Note: the PDK is modified. The flow below ran on IHP SG13G2 with a modified .lib file, in which the cells' delays, pin capacitances and power were randomly rescaled. The results are therefore not those of the original IHP SG13G2. The other PDK files (.lef, .gds, wire RC) are unchanged.

===== src/rtl/byte_unstriping.sv =====
// Receive-side 4-lane byte unstriper: captures a 4-byte group from parallel lanes
// and re-serializes it lane 0..3, with a one-group pending buffer.
module byte_unstriping (
  input  logic       clk,
  input  logic       rst,
  input  logic       enb,
  input  logic [7:0] rx_lane0,
  input  logic [7:0] rx_lane1,
  input  logic [7:0] rx_lane2,
  input  logic [7:0] rx_lane3,
  input  logic       rx_valid,
  output logic [7:0] rx_DataS,
  output logic       rx_ValidS,
  output logic       busy,
  output logic       overflow
);

  localparam logic [7:0] INACTIVE = 8'h00;

  typedef enum logic {IDLE, SEND} state_t;

  state_t     state_q;
  logic [1:0] cnt_q;
  logic [7:0] act1_q, act2_q, act3_q;
  logic [7:0] pend0_q, pend1_q, pend2_q, pend3_q;
  logic       pend_valid_q;
  logic [7:0] data_q;
  logic       valid_q;
  logic       busy_q;
  logic       ovf_q;

  logic       load_d;
  logic       busy_d;
  logic [7:0] next_byte_d;

  always_comb begin
    load_d = (state_q == IDLE) || (cnt_q == 2'd3);
    // After the edge we are sending unless an empty load point finds no source;
    // any surviving or newly stored pending group also keeps busy high.
    busy_d = !load_d || pend_valid_q || rx_valid;
    case (cnt_q)
      2'd0:    next_byte_d = act1_q;
      2'd1:    next_byte_d = act2_q;
      default: next_byte_d = act3_q;
    endcase
  end

  always_ff @(posedge clk or posedge rst) begin
    if (rst) begin
      state_q      <= IDLE;
      cnt_q        <= '0;
      act1_q       <= '0;
      act2_q       <= '0;
      act3_q       <= '0;
      pend0_q      <= '0;
      pend1_q      <= '0;
      pend2_q      <= '0;
      pend3_q      <= '0;
      pend_valid_q <= 1'b0;
      data_q       <= INACTIVE;
      valid_q      <= 1'b0;
      busy_q       <= 1'b0;
      ovf_q        <= 1'b0;
    end else if (enb) begin
      busy_q <= busy_d;
      if (load_d) begin
        if (pend_valid_q) begin
          state_q <= SEND;
          cnt_q   <= '0;
          data_q  <= pend0_q;
          valid_q <= 1'b1;
          act1_q  <= pend1_q;
          act2_q  <= pend2_q;
          act3_q  <= pend3_q;
          // Pending drains this edge, so a coincident group refills it.
          if (rx_valid) begin
            pend0_q <= rx_lane0;
            pend1_q <= rx_lane1;
            pend2_q <= rx_lane2;
            pend3_q <= rx_lane3;
          end else begin
            pend_valid_q <= 1'b0;
          end
        end else if (rx_valid) begin
          state_q <= SEND;
          cnt_q   <= '0;
          data_q  <= rx_lane0;
          valid_q <= 1'b1;
          act1_q  <= rx_lane1;
          act2_q  <= rx_lane2;
          act3_q  <= rx_lane3;
        end else begin
          state_q <= IDLE;
          data_q  <= INACTIVE;
          valid_q <= 1'b0;
        end
      end else begin
        cnt_q   <= cnt_q + 2'd1;
        data_q  <= next_byte_d;
        valid_q <= 1'b1;
        if (rx_valid) begin
          if (!pend_valid_q) begin
            pend0_q      <= rx_lane0;
            pend1_q      <= rx_lane1;
            pend2_q      <= rx_lane2;
            pend3_q      <= rx_lane3;
            pend_valid_q <= 1'b1;
          end else begin
            ovf_q <= 1'b1;
          end
        end
      end
    end
  end

  assign rx_DataS  = data_q;
  assign rx_ValidS = valid_q;
  assign busy      = busy_q;
  assign overflow  = ovf_q;

endmodule


===== config.mk =====
export PLATFORM = ihp-sg13g2
export DESIGN_NAME = byte_unstriping
export DESIGN_NICKNAME = d
export VERILOG_FILES = /design/src/rtl/byte_unstriping.sv
export SDC_FILE = /design/constraint.sdc
export NUM_CORES = 1
export LEC_CHECK = 0
export ABC_AREA = 1
export BUFFER_PORTS_ARGS = -buffer_cell sg13g2_buf_2
export CORE_UTILIZATION = 45
export DETAILED_ROUTE_END_ITERATION = 10
export LIB_FILES = /design/modified/sg13g2_stdcell_typ_1p20V_25C.lib
export PLACE_DENSITY = 0.75
export SYNTH_ARGS = -nofsm -noshare
export SYNTH_HDL_FRONTEND = slang
export SYNTH_SLANG_ARGS = --single-unit

===== constraint.sdc =====
create_clock -name clk -period 4.05 [get_ports clk]
set_input_delay 0.2025 -clock clk [delete_from_list [all_inputs] [get_ports clk]]
set_output_delay 0.2025 -clock clk [all_outputs]
set_load 0.005 [all_outputs]

===== ihp-sg13g2_excerpts/config.mk =====
# Excerpt of ihp-sg13g2/config.mk
# The design's config.mk overrides what is set with ?=.
export DONT_USE_CELLS += \
sg13g2_lgcp_1 \
sg13g2_sighold \
sg13g2_slgcp_1 \
sg13g2_dfrbp_2
export MIN_ROUTING_LAYER    ?= Metal2
export MAX_ROUTING_LAYER    ?= Metal5

===== ihp-sg13g2_excerpts/tech.lef =====
# Excerpt of ihp-sg13g2/lef/sg13g2_tech.lef
LAYER Metal2
  TYPE ROUTING ;
  DIRECTION VERTICAL ;
  PITCH 0.48 ;
  WIDTH 0.20 ;
END Metal2
LAYER Metal3
  TYPE ROUTING ;
  DIRECTION HORIZONTAL ;
  PITCH 0.42 ;
  WIDTH 0.20 ;
END Metal3
LAYER Metal4
  TYPE ROUTING ;
  DIRECTION VERTICAL ;
  PITCH 0.48 ;
  WIDTH 0.20 ;
END Metal4
LAYER Metal5
  TYPE ROUTING ;
  DIRECTION HORIZONTAL ;
  PITCH 0.42 ;
  WIDTH 0.20 ;
END Metal5
# Excerpt of ihp-sg13g2/lef/sg13g2_stdcell.lef
SITE CoreSite
  CLASS CORE ;
  SIZE 0.48 BY 3.78 ;
END CoreSite

===== ihp-sg13g2_excerpts/setRC.tcl =====
# Excerpt of ihp-sg13g2/setRC.tcl
# Resistance in kohm and capacitance in pF, per um of wire. Final timing uses extracted values instead.
set_layer_rc -layer Metal2 -resistance 2.53519E-03 -capacitance 1.69121E-04
set_layer_rc -layer Metal3 -resistance 1.54329E-03 -capacitance 1.82832E-04
set_layer_rc -layer Metal4 -resistance 6.31424E-04 -capacitance 1.66454E-04
set_layer_rc -layer Metal5 -resistance 6.84051E-04 -capacitance 8.57431E-05
set_wire_rc -signal -resistance 2.07259E-03 -capacitance 1.73072E-04
set_wire_rc -clock -resistance 2.48603E-03 -capacitance 1.44812E-04

===== ihp-sg13g2_excerpts/modified/cells.lib =====
/* modified .lib (not the original values) */
/* Excerpt of the modified library that the flow read. It holds, for a selection of cell families,
   the type with the most instances after synthesis of the first run. It also covers part of the
   worst setup path after layout of the first run. Delay tables are given for some arcs of that
   path, cut to the rows and columns near its slews and loads. Of an arc's conditions, only those
   that set its delay on the path are kept. Further tables are examples, with their first few index
   points only. Other cells, attributes and tables are omitted. */
/* /design/modified/sg13g2_stdcell_typ_1p20V_25C.lib (modified) */
library (sg13g2_stdcell_typ_1p20V_25C) {
  delay_model : table_lookup;
  capacitive_load_unit (1,pf);
  leakage_power_unit : "1pW";
  time_unit : "1ns";
  voltage_unit : "1V";
  input_threshold_pct_fall : 50;
  input_threshold_pct_rise : 50;
  nom_voltage : 1.2;
  output_threshold_pct_fall : 50;
  output_threshold_pct_rise : 50;
  slew_lower_threshold_pct_fall : 20;
  slew_lower_threshold_pct_rise : 20;
  slew_upper_threshold_pct_fall : 80;
  slew_upper_threshold_pct_rise : 80;
  power_lut_template (POWER_7x7ds1) {
    variable_1 : input_transition_time;
    variable_2 : total_output_net_capacitance;
  }
  lu_table_template (TIMING_DELAY_7x7ds1) {
    variable_1 : input_net_transition;
    variable_2 : total_output_net_capacitance;
  }
  power_lut_template (passive_POWER_7x1ds1) {
    variable_1 : input_transition_time;
  }
  cell (sg13g2_buf_1) {
    area : 7.2576;
    cell_leakage_power : 147.825;
    pin (X) {
      direction : "output";
      function : "A";
      max_capacitance : 0.3;
      timing () {
        related_pin : "A";
        timing_sense : positive_unate;
        timing_type : combinational;
        cell_rise (TIMING_DELAY_7x7ds1) {
          index_1 ("0.0186, 0.0966, 0.174, 0.3294, 0.6408");
          index_2 ("0.001, 0.0234, 0.039, 0.0648");
          values ( \
            "0.0511919, 0.118774, 0.163658, 0.237744", \
            "0.0854635, 0.153705, 0.198661, 0.272631", \
            "0.106902, 0.175902, 0.220773, 0.294867", \
            "0.136895, 0.208785, 0.253572, 0.327331", \
            "0.177218, 0.256478, 0.300881, 0.374546" \
          );
        }
      }
    }
    pin (A) {
      direction : "input";
      capacitance : 0.00242183;
    }
  }
  cell (sg13g2_dfrbpq_1) {
    area : 48.9888;
    cell_leakage_power : 515.621;
    pin (Q) {
      direction : "output";
      function : "IQ";
      max_capacitance : 0.3;
      timing () {
        related_pin : "CLK";
        timing_sense : non_unate;
        timing_type : rising_edge;
        cell_fall (TIMING_DELAY_7x7ds1) {
          index_1 ("0.0186, 0.0966");
          index_2 ("0.0234, 0.039, 0.0648");
          values ( \
            "0.190297, 0.221795, 0.273782", \
            "0.224636, 0.256259, 0.308218" \
          );
        }
      }
    }
    pin (CLK) {
      direction : "input";
      capacitance : 0.00249271;
      internal_power () {
        rise_power (passive_POWER_7x1ds1) {
          index_1 ("0.0186, 0.0966, 0.174");
          values ( \
            "0.00983165, 0.00948784, 0.00951134" \
          );
        }
      }
    }
    pin (D) {
      direction : "input";
      capacitance : 0.00127766;
    }
    pin (RESET_B) {
      direction : "input";
      capacitance : 0.00457799;
    }
    ff (IQ,IQN) {
      clear : "RESET_B'";
      clocked_on : "CLK";
      next_state : "D";
    }
  }
  cell (sg13g2_inv_1) {
    area : 5.4432;
    cell_leakage_power : 80.0141;
    pin (Y) {
      direction : "output";
      function : "!(A)";
      max_capacitance : 0.3;
      timing () {
        related_pin : "A";
        timing_sense : negative_unate;
        timing_type : combinational;
        cell_rise (TIMING_DELAY_7x7ds1) {
          index_1 ("0.0186, 0.0966, 0.174");
          index_2 ("0.001, 0.0234");
          values ( \
            "0.0240607, 0.0993294", \
            "0.0466051, 0.149033", \
            "0.0578674, 0.188405" \
          );
        }
      }
    }
    pin (A) {
      direction : "input";
      capacitance : 0.0030395;
    }
  }
  cell (sg13g2_nand2_1) {
    area : 7.2576;
    cell_leakage_power : 104.807;
    pin (Y) {
      direction : "output";
      function : "!(A*B)";
      max_capacitance : 0.3;
      internal_power () {
        related_pin : "B";
        rise_power (POWER_7x7ds1) {
          index_1 ("0.0186, 0.0966");
          index_2 ("0.001, 0.0234");
          values ( \
            "0.00105498, 0.00113478", \
            "0.000972477, 0.00106115" \
          );
        }
      }
    }
    pin (A) {
      direction : "input";
      capacitance : 0.00294365;
    }
    pin (B) {
      direction : "input";
      capacitance : 0.00303768;
    }
  }
  cell (sg13g2_nand2b_1) {
    area : 9.072;
    pin (Y) {
      direction : "output";
      function : "!(!A_N*B)";
      max_capacitance : 0.3;
      timing () {
        related_pin : "B";
        timing_sense : negative_unate;
        timing_type : combinational;
        cell_fall (TIMING_DELAY_7x7ds1) {
          index_1 ("0.0966, 0.174");
          index_2 ("0.001, 0.0234, 0.039");
          values ( \
            "0.049547, 0.136052, 0.188606", \
            "0.061095, 0.161053, 0.216225" \
          );
        }
      }
    }
    pin (A_N) {
      direction : "input";
      capacitance : 0.00228702;
    }
    pin (B) {
      direction : "input";
      capacitance : 0.00308588;
    }
  }
  cell (sg13g2_nor2_1) {
    area : 7.2576;
    cell_leakage_power : 83.7527;
    pin (Y) {
      direction : "output";
      function : "!(A+B)";
      max_capacitance : 0.3;
      timing () {
        related_pin : "A";
        timing_sense : negative_unate;
        timing_type : combinational;
        cell_rise (TIMING_DELAY_7x7ds1) {
          index_1 ("0.0186, 0.0966");
          index_2 ("0.001, 0.0234");
          values ( \
            "0.0478206, 0.197125", \
            "0.0747961, 0.232606" \
          );
        }
      }
    }
    pin (A) {
      direction : "input";
      capacitance : 0.00337515;
    }
    pin (B) {
      direction : "input";
      capacitance : 0.00324016;
    }
  }
  cell (sg13g2_o21ai_1) {
    area : 9.072;
    cell_leakage_power : 96.2464;
    pin (Y) {
      direction : "output";
      function : "!((A1+A2)*B1)";
      max_capacitance : 0.3;
      timing () {
        related_pin : "A2";
        timing_sense : negative_unate;
        timing_type : combinational;
        cell_fall (TIMING_DELAY_7x7ds1) {
          index_1 ("0.0186, 0.0966");
          index_2 ("0.001, 0.0234");
          values ( \
            "0.0275257, 0.0935711", \
            "0.0437959, 0.118119" \
          );
        }
      }
      timing () {
        related_pin : "B1";
        timing_sense : negative_unate;
        timing_type : combinational;
        when : "(!A1 * A2)";
        cell_rise (TIMING_DELAY_7x7ds1) {
          index_1 ("0.0186, 0.0966, 0.174");
          index_2 ("0.001, 0.0234");
          values ( \
            "0.0183479, 0.0727041", \
            "0.0349944, 0.103079", \
            "0.0437586, 0.128415" \
          );
        }
      }
      internal_power () {
        related_pin : "B1";
        rise_power (POWER_7x7ds1) {
          index_1 ("0.0186, 0.0966, 0.174");
          index_2 ("0.001, 0.0234, 0.039");
          values ( \
            "0.00105295, 0.00137225, 0.00136751", \
            "0.00095759, 0.0012255, 0.00124973", \
            "0.00104978, 0.00113556, 0.00122034" \
          );
        }
      }
    }
    pin (A1) {
      direction : "input";
      capacitance : 0.00384357;
    }
    pin (A2) {
      direction : "input";
      capacitance : 0.00380828;
    }
    pin (B1) {
      direction : "input";
      capacitance : 0.00365898;
    }
  }
}

# results with the modified .lib
== Word level (Yosys, flattened, before mapping) ==
Cells that the tools add are included.

* Memory bits (read-only): 0
* Memories: 0
* Bits in latches: 0
* Logic and storage cells: 72
* Output and inout bits: 11
* RAM bits: 0
* Bits in registers: 71
* Input bits: 36

* Reductions and logical operators: 13
* Magnitude comparators: 0
* $mul: 0
* Mux-type cells: 36
* Equality and inequality tests: 6
* Div/mod/pow operators: 0
* Add/sub/neg operators: 1
* Shift operators: 0
* Bitwise operators: 2

{| class="wikitable"
|+ Operator list
! cell !! count
|-
| $mux W8 || 26
|-
| $pmux W8 S2 || 1
|-
| $mux W1 || 6
|-
| $mux W2 || 3
|-
| $reduce_and A2 Y1 || 3
|-
| $reduce_and A5 Y1 || 1
|-
| $ne A2 B2 Y1 const B || 2
|-
| $reduce_and A4 Y1 || 1
|-
| $reduce_bool A2 Y1 || 2
|-
| $logic_or A1 B1 Y1 || 3
|-
| $ne A3 B3 Y1 const B || 1
|-
| $reduce_and A3 Y1 || 1
|-
| $add A2 B1 Y2 const B || 1
|-
| $eq A2 B1 Y1 const B || 1
|-
| $eq A2 B2 Y1 const B || 1
|-
| $logic_not A2 Y1 || 1
|-
| $ne A2 B1 Y1 const B || 1
|-
| $not A1 Y1 || 2
|-
| $logic_not A1 Y1 || 1
|}

== Depth between registers and ports, before layout ==
Gate-level depths: netlist of the first run.

* Depth after elaboration: 5
* Gate-level depth with buffers: 8

== Worst setup path before layout of the first run ==
No wires, ideal clock.

* Path type: input to register
* From: input rx_valid
* To: register pend0_q[0]
* Arrival: 0.711 ns
* Stages on the path: 6
* Path slack: 3.234 ns
* Library setup time: 0.106 ns
* Cell sequence: buf_2 -> nand2_1 -> inv_2 -> buf_1 -> nand3_1 -> nand2_1

* Longest elaborated chain between the ends: 2
* Elaborated cells on any way between the ends: 3
* Those cells by class: eq/ne: 1; reduce/logical: 2

{| class="wikitable"
|+ RTL lines
! element !! line !! RTL
|-
| start, declared || 11 || <nowiki>input logic rx_valid,</nowiki>
|-
| $ne A2 B2 Y1 (no line) or $reduce_bool A2 Y1 (tied branches) || -- ||
|-
| $reduce_and A5 Y1 (no line) * || -- ||
|-
| end signal, assigned || 77 || <nowiki>pend0_q <= rx_lane0;</nowiki>
|-
| end signal, assigned || 103 || <nowiki>pend0_q <= rx_lane0;</nowiki>
|-
| end, declared || 25 || <nowiki>logic [7:0] pend0_q, pend1_q, pend2_q, pend3_q;</nowiki>
|}

Mark *: on every way between the ends. The rest lies on a longest branch, timed or not.
A chain may end at the register's enable or synchronous reset.

== Final worst setup path of the first run ==
* From: register pend_valid_q
* To: register act2_q[4]

* Longest elaborated chain between the ends: 2
* Elaborated cells on any way between the ends: 3
* Those cells by class: mux: 1; reduce/logical: 2

{| class="wikitable"
|+ RTL lines
! element !! line !! RTL
|-
| start, declared || 26 || <nowiki>logic pend_valid_q;</nowiki>
|-
| start signal, assigned || 59 || <nowiki>pend_valid_q <= 1'b0;</nowiki>
|-
| start signal, assigned || 82 || <nowiki>pend_valid_q <= 1'b0;</nowiki>
|-
| start signal, assigned || 107 || <nowiki>pend_valid_q <= 1'b1;</nowiki>
|-
| $reduce_bool A2 Y1 (no line) || -- ||
|-
| $reduce_and A3 Y1 (no line) || -- ||
|-
| end signal, assigned || 73 || <nowiki>act2_q <= pend2_q;</nowiki>
|-
| end signal, assigned || 90 || <nowiki>act2_q <= rx_lane2;</nowiki>
|-
| end, declared || 24 || <nowiki>logic [7:0] act1_q, act2_q, act3_q;</nowiki>
|}

Parallel ways exist; a longest one is shown, timed or not.

== Cells and area after synthesis of the first run, for the excerpt's cell types ==
{| class="wikitable"
|+ Instances and area
! cell type !! count !! area (µm²)
|-
| nand2_1 || 137 || 994.3
|-
| dfrbpq_1 || 70 || 3429.2
|-
| o21ai_1 || 63 || 571.5
|-
| nand2b_1 || 26 || 235.9
|-
| buf_1 || 18 || 130.6
|-
| nor2_1 || 8 || 58.1
|-
| inv_1 || 8 || 43.5
|-
| other types (5) || 90 || 827.4
|-
| all cells || 420 || 6290.5
|}

== Cell delays on the worst setup path of the routed design of the first run ==
Loads are pin plus wire capacitance. Wire resistance can move a delay away from a plain table lookup.

* Path type: register to register
* Launch clock arrival: 0.3529 ns

{| class="wikitable"
|+ Arc by arc
! cell type !! timing arc !! transitions !! input wire delay (ns) !! input slew (ns) !! load capacitance (pF) !! arc delay (ns)
|-
| dfrbpq_1 || CLK to Q || rise to fall || 0.0000 || 0.0336 || 0.0295 || 0.2091
|-
| inv_1 || A to Y || fall to rise || 0.0002 || 0.0873 || 0.0096 || 0.0821
|-
| buf_1 || A to X || rise to rise || 0.0000 || 0.0673 || 0.0410 || 0.1906
|-
| buf_1 || A to X || rise to rise || 0.0001 || 0.1773 || 0.0380 || 0.2184
|-
| buf_1 || A to X || rise to rise || 0.0003 || 0.1653 || 0.0251 || 0.1781
|-
| buf_1 || A to X || rise to rise || 0.0004 || 0.1124 || 0.0210 || 0.1509
|-
| buf_1 || A to X || rise to rise || 0.0002 || 0.0965 || 0.0207 || 0.1453
|-
| buf_1 || A to X || rise to rise || 0.0002 || 0.0949 || 0.0203 || 0.1434
|-
| buf_1 || A to X || rise to rise || 0.0002 || 0.0935 || 0.0299 || 0.1708
|-
| nand2b_1 || B to Y || rise to fall || 0.0002 || 0.1315 || 0.0042 || 0.0678
|-
| o21ai_1 || B1 to Y || fall to rise || 0.0000 || 0.0399 || 0.0061 || 0.0360
|-
| o21ai_1 || A2 to Y || rise to fall || 0.0001 || 0.0684 || 0.0017 || 0.0402
|}

* Arrival: 1.9877 ns
* Required time: 4.2951 ns
* Path slack: 2.3074 ns

# results with the modified .lib
==> results of run 1 <==
[synthesized netlist by cell type, drive strengths merged]
library cell,count
nand2,139
buf,29
o21ai,63
dfrbpq,70
inv,10
nand2b,26
nor2,8
nand3,75
[worst max-delay path, cell delays in order, from the launching register on]
cell      delay (ns)
dfrbpq_1        0.21
inv_1           0.08
buf_1           0.19
buf_1           0.22
buf_1           0.18
buf_1           0.15
buf_1           0.15
buf_1           0.14
buf_1           0.17
nand2b_1        0.07
o21ai_1         0.04
o21ai_1         0.04
[through the flow]
step	total power, mW	setup WS, ns	area [µm²]	util [%]
6_report	2.37	2.31	7700	57.8
4_1_cts	2.38	2.32	7510	56.3
3_3_place_gp	1.92	2.42	6830	51.2
3_5_place_dp	1.95	2.33	6830	51.2
2_1_floorplan	1.73	2.39	6290	-
5_1_grt	2.54	2.15	7700	57.8
[final cells by class]
cell class / instances / area, µm²
Inverter: 10 / 58.1
Fill cell: 733 / 5630
Timing Repair Buffer: 120 / 1170
Sequential cell: 70 / 3430
Multi-Input combinational cell: 311 / 2560
Clock buffer: 27 / 483
[sequential cells by signal, summed over array words and instances, names as in the netlist]
register / flops
cnt_q: 2
pend_valid_q: 1
pend2_q: 8
rx_ValidS: 1
act2_q: 8
pend1_q: 8
pend3_q: 8
pend0_q: 8
rx_DataS: 8
overflow: 1
act1_q: 8
state_q: 1
act3_q: 8
[cell families after synthesis]
| family | count (synthesis) |
|---|---|
| flops | 70 |
| buf+inv | 39 |
| compound gates | 63 |
| simple gates | 248 |
[worst max-delay path by stage]
stage / cells past startpoint / endpoint / start / slack [ns]
final: 11 / act2_q[4]$_DFFE_PP0P_ / pend_valid_q$_DFFE_PP0P_ / 2.31
after CTS: 11 / act2_q[4]$_DFFE_PP0P_ / pend_valid_q$_DFFE_PP0P_ / 2.32
after floorplan: 1 / act1_q[0]$_DFFE_PP0P_ / rst / 2.39
after detailed placement: 11 / act2_q[4]$_DFFE_PP0P_ / pend_valid_q$_DFFE_PP0P_ / 2.33
after global placement: 11 / act2_q[3]$_DFFE_PP0P_ / pend_valid_q$_DFFE_PP0P_ / 2.42
after global routing: 11 / act3_q[7]$_DFFE_PP0P_ / pend_valid_q$_DFFE_PP0P_ / 2.15
[metal layers]
| metal | vias up | part of all wire, % |
|---|---|---|
| Metal5 | - | 0 |
| Metal4 | 0 | 2.9 |
| Metal3 | 64 | 45 |
| Metal2 | 1369 | 52 |
| Metal1 | 1674 | - |
[timing repair]
action,CTS,global route
hold buffers,12,12
endpoints found under the hold margin,12,12
setup buffers,0,0
resized for setup,0,0
[where the power goes]
part	total (mW)	internal, mW	switching, mW
combinational	0.614	0.165	0.449
sequential	1.34	1.22	0.120
clock	0.415	0.228	0.187
total	2.37	1.61	0.757
==> metrics, run 1 <==
Detail Placement HPWL=9.09 mm; mux share of post-synthesis cell area=0%; crit path DAT=1.99 ns; Metal3 wire length=5.39 mm; IO buf count=46; setup TNS=0 ns; number of buffers created by CTS=17; routed length on Metal4=344 µm; fmax=574 MHz; post-layout min period=1.74 ns; leading post-synthesis cells by cell area=dfrbpq_1 55%, nand2_1 16%, nand3_1 11%; synthesized instance count=420; routing usage on Metal2=17.6%; RSZ-0062 raised after global routing=false; Slew @ Worst Pin=0.238 ns; global routing usage on Metal4=0.0388%; Inst Count DP=487; share of layout cells above drive strength 1=14.3%; final setup fails=0; pins over their slew limit=0; Yosys Warn Count=1; GR Util All Layers=7.06%; most frequent cells in the layout=137 x nand2_1, 75 x nand3_1, 70 x dfrbpq_1; netlist area before placement=6290 µm²; Metal2 wire length=6.15 mm; Detail Route Antenna Nets=0; violated checks=fanout limit; FF+latch count, synth=70; max-cap violation count=0; worst hold start=rx_lane3[3]; CP Capture Type=register; Post-layout nets=566; XOR/XNOR Fraction of Synth Area=0%; run status=complete, but fails checks; width of the die=153 µm; Die Area=23,500 µm²; critical path class=register to register; clock root buffer=buf_4; Die Ht=153 µm; routability cong.=0.472; R2R Path Start=pend_valid_q$_DFFE_PP0P_; post-synthesis compound-gate area fraction=9.09%; max-fanout violation count=1; tap cells=0; P_leak=366 nW; Hold Path Cell Cnt=3; post-synth cell types=12; vias in the first global route=3,189; end of the worst register-to-register path=act2_q[4]$_DFFE_PP0P_; clk sink count=70; Final Hold Fails=0; Pwr Density=308 nW/µm²; Ports=47; Reg2Reg Setup Slack=2.31 ns; first-pass GRT wire length=19.0 mm; ant diodes=0; commonest non-fill, non-tap cell in the layout=nand2_1; 1st-pass router iterations=4; Simple-Gate Fraction of Synth Area=31.6%; Skew-Pair Late Insertion Delay=0.35 ns; vias=3,107; largest family of logic cells by synthesized area=simple AND/OR/NAND/NOR gates; Metal3 GRT Util=11.3%; vias per inst=5.78; share of the synthesized area in the top cell type=54.5%; initial antenna violation count=0; clock transition at the registers of the reported paths=0.03 ns; Starting Density=47.2%; TritonCTS clock tree=done; GR peak layer=Metal2; Core Area=13,300 µm²; worst min path class=input pin to register; fin crit share=43.0%; syn_nets=456; Worst Reg-to-Reg Cells=11; VDD IR-drop max=5.32 mV; DR iter-0 viols=194; clk_skew=0.00708 ns; critical-path maximum fanout=8; WL final=11.9 mm; H-tree Lvls=4; largest net degree at the start of global routing=17; Area Growth Syn to Fin=22.5%; largest area contributor in the synthesized netlist=dfrbpq_1; Final Non-Filler Cells=538; sink of the worst hold path=pend3_q[3]$_DFFE_PP0P_; CP startpoint kind=register; clock tree buffer depth=2; sequential cell area fraction in the yosys report=54.5%; syn avg cell area=15.0 µm²; Slew Limit Headroom=90.5%; total congestion overflow=0; wire length per cell=22.1 µm; final routed DRC violation total=0; row cnt=30; required time of the critical path=4.30 ns; Final Hold Slack=0.0190 ns
Power figures use the tool's default switching activity.
==> inputs of run 2 (changes only) <==
==> constraint.sdc (replaced) <==
create_clock -name clk -period 1.7 [get_ports clk]
set_input_delay 0.085 -clock clk [delete_from_list [all_inputs] [get_ports clk]]
set_output_delay 0.085 -clock clk [all_outputs]
set_load 0.005 [all_outputs]
# results with the modified .lib
==> run 2 against run 1 <==
The run still ends with fanout limit unresolved. Critical endpoint is now pend0_q[3]$_DFFE_PP0P_. Power is 140% higher. Largest cell class unchanged. Clock-buffer cell count stayed put. Sequential power is 140% higher. Wire length is 0.31% higher. Core utilization is 1.2 points higher. Flip-flop and latch count stayed put. Critical path type unchanged.
==> metrics, run 2 (same netlist as run 1, synthesis figures left out) <==
pins over their slew limit=0 (unchanged); commonest non-fill, non-tap cell in the layout=nand2_1; clock tree buffer depth=2 (unchanged); P_leak=366 nW (+0.17%); clock transition at the registers of the reported paths=0.04 ns (about the same); CP startpoint kind=register; wire length per cell=21.7 µm (-1.7%); end of the worst register-to-register path=pend0_q[3]$_DFFE_PP0P_; Area Growth Syn to Fin=25.1%; hold buffers post-CTS=33 (+21); DR iter-0 viols=183 (-5.7%); fmax=783 MHz (+37%); Reg2Reg Setup Slack=0.42 ns (-1.88 ns); critical path class=register to register; Inst Count DP=489 (+0.41%); crit-path most repeated cell=nand2_1; most frequent cells in the layout=137 x nand2_1, 75 x nand3_1, 70 x dfrbpq_1; Detail Route Antenna Nets=0 (unchanged); Post-layout nets=577 (+1.9%); clock root buffer=buf_4; Crit-path slowest cell=dfrbpq_1; Metal3 wire length=5.21 mm (-3.2%); Die Ht=153 µm (unchanged); largest net degree at the start of global routing=17 (unchanged); vias per inst=5.77 (-0.11%); Worst path depth=8 (-3); fin crit share=75.1% (+32 points); crit path DAT=1.53 ns (-0.46 ns); routability cong.=0.480 (+1.7%); initial antenna violation count=0 (unchanged); share of layout cells above drive strength 1=14.2% (-0.10 points); first-pass GRT wire length=19.8 mm (+4.0%); violated checks=fanout limit; vias in the first global route=3,301 (+3.5%); routed length on Metal4=344 µm (unchanged); 1st-pass router iterations=4 (unchanged); H-tree Lvls=4 (unchanged); Worst Reg-to-Reg Cells=8 (-3); setup TNS=0 ns (unchanged); Skew-Pair Late Insertion Delay=0.36 ns (about the same); critical-path maximum fanout=8 (unchanged); Final Non-Filler Cells=549 (+2.0%); max-cap violation count=0 (unchanged); final setup fails=0 (unchanged); VDD IR-drop max=27.4 mV (+410%); Detail Placement HPWL=9.11 mm (+0.18%); Metal2 wire length=6.36 mm (+3.4%); RSZ-0062 raised after global routing=false; worst hold start=rx_valid; final routed DRC violation total=0 (unchanged); number of buffers created by CTS=17 (unchanged); Final Instance Area=7870 µm² (+2.1%); clk_skew=0.00445 ns (-0.00264 ns); slowest stage delay, CP=0.20 ns (-0.02 ns); TritonCTS clock tree=done; critical-path cell list=inv_1 > nand3_1 > nand2_1 > nand2_1 > buf_1 > buf_1 > nand2_1 > nand2_1; CP Capture Type=register; Buf/Inv on CP=3 (-5); tap cells=0 (unchanged); Core Area=13,300 µm² (unchanged); row cnt=30 (unchanged); ant diodes=0 (unchanged); Pwr Density=717 nW/µm² (+130%); run status=complete, but fails checks; DP Area=6850 µm² (+0.24%); cell family with most CP delay=buffers and inverters; GR Util All Layers=7.28% (+0.22 points); max-fanout violation count=1 (unchanged); CP endpoint=pend0_q[3]$_DFFE_PP0P_; WL final=11.9 mm (+0.31%); required time of the critical path=1.95 ns (-2.35 ns); worst min path class=input pin to register; crit path from=pend_valid_q$_DFFE_PP0P_; Final Hold Fails=0 (unchanged); R2R Path Start=pend_valid_q$_DFFE_PP0P_; FILL cells=694 (-5.3%); Pwr Total=5.64 mW (+140%); vias=3,167 (+1.9%); Die Area=23,500 µm² (unchanged); Post-CTS Setup Bufs=0 (unchanged); width of the die=153 µm (unchanged); post-cts resize count=0 (unchanged); Starting Density=47.2% (unchanged); total congestion overflow=0 (unchanged); post-layout min period=1.28 ns (-0.466 ns); IO buf count=46 (unchanged); Ports=47 (unchanged); clk sink count=70 (unchanged); Slew Limit Headroom=91.4% (+0.90 points); Slew @ Worst Pin=0.215 ns (-0.0225 ns)
-- run 2: worst min-delay path by stage --
stage,to,slack (ns),cells past startpoint
4_1_cts,rx_ValidS$_DFFE_PP0P_,0.04,4
5_1_grt,rx_ValidS$_DFFE_PP0P_,0.04,4
3_5_place_dp,act1_q[4]$_DFFE_PP0P_,0.24,2
2_1_floorplan,rx_DataS[7]$_DFFE_PP0P_,0.17,2
3_3_place_gp,rx_DataS[6]$_DFFE_PP0P_,0.24,2
6_report,rx_ValidS$_DFFE_PP0P_,0.05,4
-- run 2: through the flow --
step	util (%)	worst slack (ns)	hold slack, ns
6_report	59.0	0.424	0.0461
5_1_grt	59.0	0.282	0.0432
4_1_cts	59.0	0.430	0.0413
3_5_place_dp	51.3	0.445	0.241
3_3_place_gp	51.3	0.507	0.237
2_1_floorplan	-	0.162	0.170
-- run 2: tightest hold or removal path: stages --
cell      delay (ns)
buf_2           0.07
nand2b_1        0.07
o21ai_1         0.09
o21ai_1         0.03
-- run 2: routing by layer --
layer,share of wire (%),up-vias,GRT usage [%]
Metal5,0.042,-,0
Metal4,2.9,2,0
Metal3,44,69,11.4
Metal2,53,1401,18.5
Metal1,-,1695,-
-- run 2: where the power goes --
part	switching, mW	internal (mW)
Sequential	0.291	2.90
Combinational	1.05	0.398
Clock	0.455	0.543
-- run 2: area by class of cell --
type	count	area [µm²]	share of cell area [%]
flip-flops and latches	70	3430	43.6
multi-input cells	311	2560	32.6
repair buffers	131	1340	17.0
clock buffers	27	483	6.13
inverters	10	58.1	0.738
==> inputs of run 3 (changes only) <==
--- a/config.mk
+++ b/config.mk
@@ -10,7 +10,7 @@
 export CORE_UTILIZATION = 45
 export DETAILED_ROUTE_END_ITERATION = 10
 export LIB_FILES = /design/modified/sg13g2_stdcell_typ_1p20V_25C.lib
-export PLACE_DENSITY = 0.75
+export PLACE_DENSITY = 0.78
 export SYNTH_ARGS = -nofsm -noshare
 export SYNTH_HDL_FRONTEND = slang
 export SYNTH_SLANG_ARGS = --single-unit
==> constraint.sdc (replaced) <==
create_clock -name clk -period 1.09 [get_ports clk]
set_input_delay 0.0545 -clock clk [delete_from_list [all_inputs] [get_ports clk]]
set_output_delay 0.0545 -clock clk [all_outputs]
set_load 0.005 [all_outputs]
# results with the modified .lib
==> run 3 against run 2 <==
The flow still finishes with violations (fanout limit). Non-clock buffer count is 9 higher. Final cell count is 1.6% higher. Worst hold slack better by 0.20 ns. Maximum frequency is 31% higher. Critical path type unchanged. Clock power is 56% higher. Clock-buffer cell count stayed put. Global-route usage is 0.084 points higher. Core utilization is 1.2 points higher. First-iteration DRC count is 23% lower. Worst setup slack worse by 0.31 ns. Die area stayed put. Power is 58% higher. Critical endpoint is now act2_q[6]$_DFFE_PP0P_.
==> metrics, run 3 (same netlist as run 1, synthesis figures left out) <==
worst hold start=rx_lane3[1]; fin crit share=89.6% (+15 points); largest net degree at the start of global routing=17 (unchanged); Worst Reg-to-Reg Cells=6 (-2); Final Instance Area=8020 µm² (+2.0%); Sw Ratio=32.1% (+0.26 points); Buf/Inv on CP=3 (unchanged); most frequent cells in the layout=136 x nand2_1, 75 x nand3_1, 70 x dfrbpq_1; combinational power share=27.0% (+1.4 points); vias per inst=5.66 (-1.8%); ant diodes=0 (unchanged); vias in the first global route=3,244 (-1.7%); Pwr Density=1110 nW/µm² (+55%); final routed DRC violation total=0 (unchanged); VDD IR-drop max=26.9 mV (-1.7%); Slew Limit Headroom=90.8% (-0.63 points); Ports=47 (unchanged); R2R Path Start=pend_valid_q$_DFFE_PP0P_; run status=complete, but fails checks; commonest non-fill, non-tap cell in the layout=nand2_1; WL final=12.4 mm (+4.0%); violated checks=fanout limit; Slew @ Worst Pin=0.231 ns (+0.0158 ns); Sw Pwr=2.87 mW (+60%); clock transition at the registers of the reported paths=0.03 ns (about the same); row cnt=30 (unchanged); clk_skew=0.00484 ns (+0.000388 ns); RSZ-0062 raised after global routing=false; slowest stage delay, CP=0.22 ns (+0.02 ns); Skew-Pair Late Insertion Delay=0.36 ns (about the same); Final Hold Fails=0 (unchanged); Die Ht=153 µm (unchanged); crit path DAT=1.22 ns (-0.31 ns); FILL cells=688 (-0.86%); clock tree buffer depth=2 (unchanged); DP Area=6960 µm² (+1.7%); fmax=1020 MHz (+31%); IO buf count=46 (unchanged); Clk pwr share=17.4% (-0.3 points); Metal3 wire length=5.51 mm (+5.7%); vias=3,160 (-0.22%); Final Non-Filler Cells=558 (+1.6%); DR iter-0 viols=140 (-23%); cell family with most CP delay=buffers and inverters; worst min path class=input pin to register; Crit-path slowest cell=dfrbpq_1; Die Area=23,500 µm² (unchanged); Worst path depth=6 (-2); CP Capture Type=register; Detail Placement HPWL=9.36 mm (+2.7%); width of the die=153 µm (unchanged); 1st-pass router iterations=4 (unchanged); GR Util All Layers=7.36% (+0.084 points); Detail Route Antenna Nets=0 (unchanged); final setup fails=0 (unchanged); clock root buffer=buf_4; Final Hold Slack=0.245 ns (+0.199 ns); max-fanout violation count=1 (unchanged); tap cells=0 (unchanged); H-tree Lvls=4 (unchanged); Starting Density=47.2% (unchanged); Area Growth Syn to Fin=27.5%; Seq pwr share=55.6% (-1.1 points); required time of the critical path=1.33 ns (-0.62 ns); TritonCTS clock tree=done; wire length per cell=22.2 µm (+2.3%); P_leak=363 nW (-0.96%); pins over their slew limit=0 (unchanged); Pwr Total=8.94 mW (+58%); critical-path cell list=inv_1 > buf_2 > nand2b_1 > nand2_2 > buf_1 > o21ai_1; Core Area=13,300 µm² (unchanged); post-layout min period=0.977 ns (-0.300 ns); critical-path maximum fanout=8 (unchanged); critical path class=register to register; max-cap violation count=0 (unchanged); Hold Path Cell Cnt=4 (unchanged); Post-layout nets=586 (+1.6%); first-pass GRT wire length=19.9 mm (+0.73%); Post-CTS Setup Bufs=0 (unchanged); clk sink count=70 (unchanged); Inst Count DP=496 (+1.4%); number of buffers created by CTS=17 (unchanged); CP startpoint kind=register; initial antenna violation count=0 (unchanged); share of layout cells above drive strength 1=16.1% (+1.9 points); setup TNS=0 ns (unchanged); Internal Power=6.07 mW (+58%); Metal2 wire length=6.58 mm (+3.6%); routability cong.=0.475 (-0.94%); total congestion overflow=0 (unchanged); crit path from=pend_valid_q$_DFFE_PP0P_; routed length on Metal4=305 µm (-11%)
-- run 3: cell types whose count changed in the layout (fill, tap and decap cells not counted) --
cell	before	now
buf_8	16	19
buf_2	57	63
dlygate4sd3_1	33	35
nand2_1	137	136
inv_2	2	3
nand2_2	2	3
inv_1	8	7
buf_1	51	48
buf_4	1	2
-- run 3: timing repair --
action                     in CTS  in global routing
hold endpoints to repair       71                  0
gates resized for setup         0                  2
setup endpoints to repair       0                 16
hold buffers                   35                  0
-- run 3: layout make-up --
class / count / area, µm² / area share (%)
Clock buffer: 27 / 483 / 6.02
Timing Repair Buffer: 140 / 1490 / 18.5
Sequential cell: 70 / 3430 / 42.7
Inverter: 10 / 59.9 / 0.746
Multi-Input combinational cell: 311 / 2570 / 32.0
-- run 3: worst paths after layout --
kind,end,slack [ns]
max,act2_q[6]$_DFFE_PP0P_,0.11
min,pend3_q[1]$_DFFE_PP0P_,0.25
max reg2reg,act2_q[6]$_DFFE_PP0P_,0.11
min reg2reg,overflow$_DFFE_PP0P_,0.25
max in group asynchronous,pend2_q[5]$_DFFE_PP0P_,0.33
min in group asynchronous,rx_DataS[0]$_DFFE_PP0P_,0.39
-- run 3: metrics by stage --
step / setup slack, ns / utilization, %
after detailed placement: 0.0825 / 52.2
after floorplan: 0.214 / -
after global routing: 0.0251 / 60.2
after global placement: 0.123 / 52.2
final: 0.113 / 60.2
after CTS: 0.0655 / 60.1
-- run 3: metal layers --
layer,GRT usage [%],part of all wire [%],vias to the layer above
Metal3,11.9,44,59
Metal2,18.3,53,1390
Metal4,0,2.5,0
Metal5,0,0,-
Metal1,-,-,1711
-- run 3: power groups by stage --
stage	Combinational [mW]	Sequential [mW]	Clock [mW]
6_report	2.41	4.97	1.56
5_1_grt	2.80	5.05	1.70
4_1_cts	2.41	4.97	1.59
3_5_place_dp	2.34	5.00	0
3_3_place_gp	2.25	4.96	0
2_1_floorplan	1.56	4.85	0
-- run 3: worst reg2reg max path, stage delays in order (launching register included) --
cell and delay [ns]:
dfrbpq_1 0.22, inv_1 0.08, buf_2 0.13, nand2b_1 0.06
nand2_2 0.11, buf_1 0.18, o21ai_1 0.09
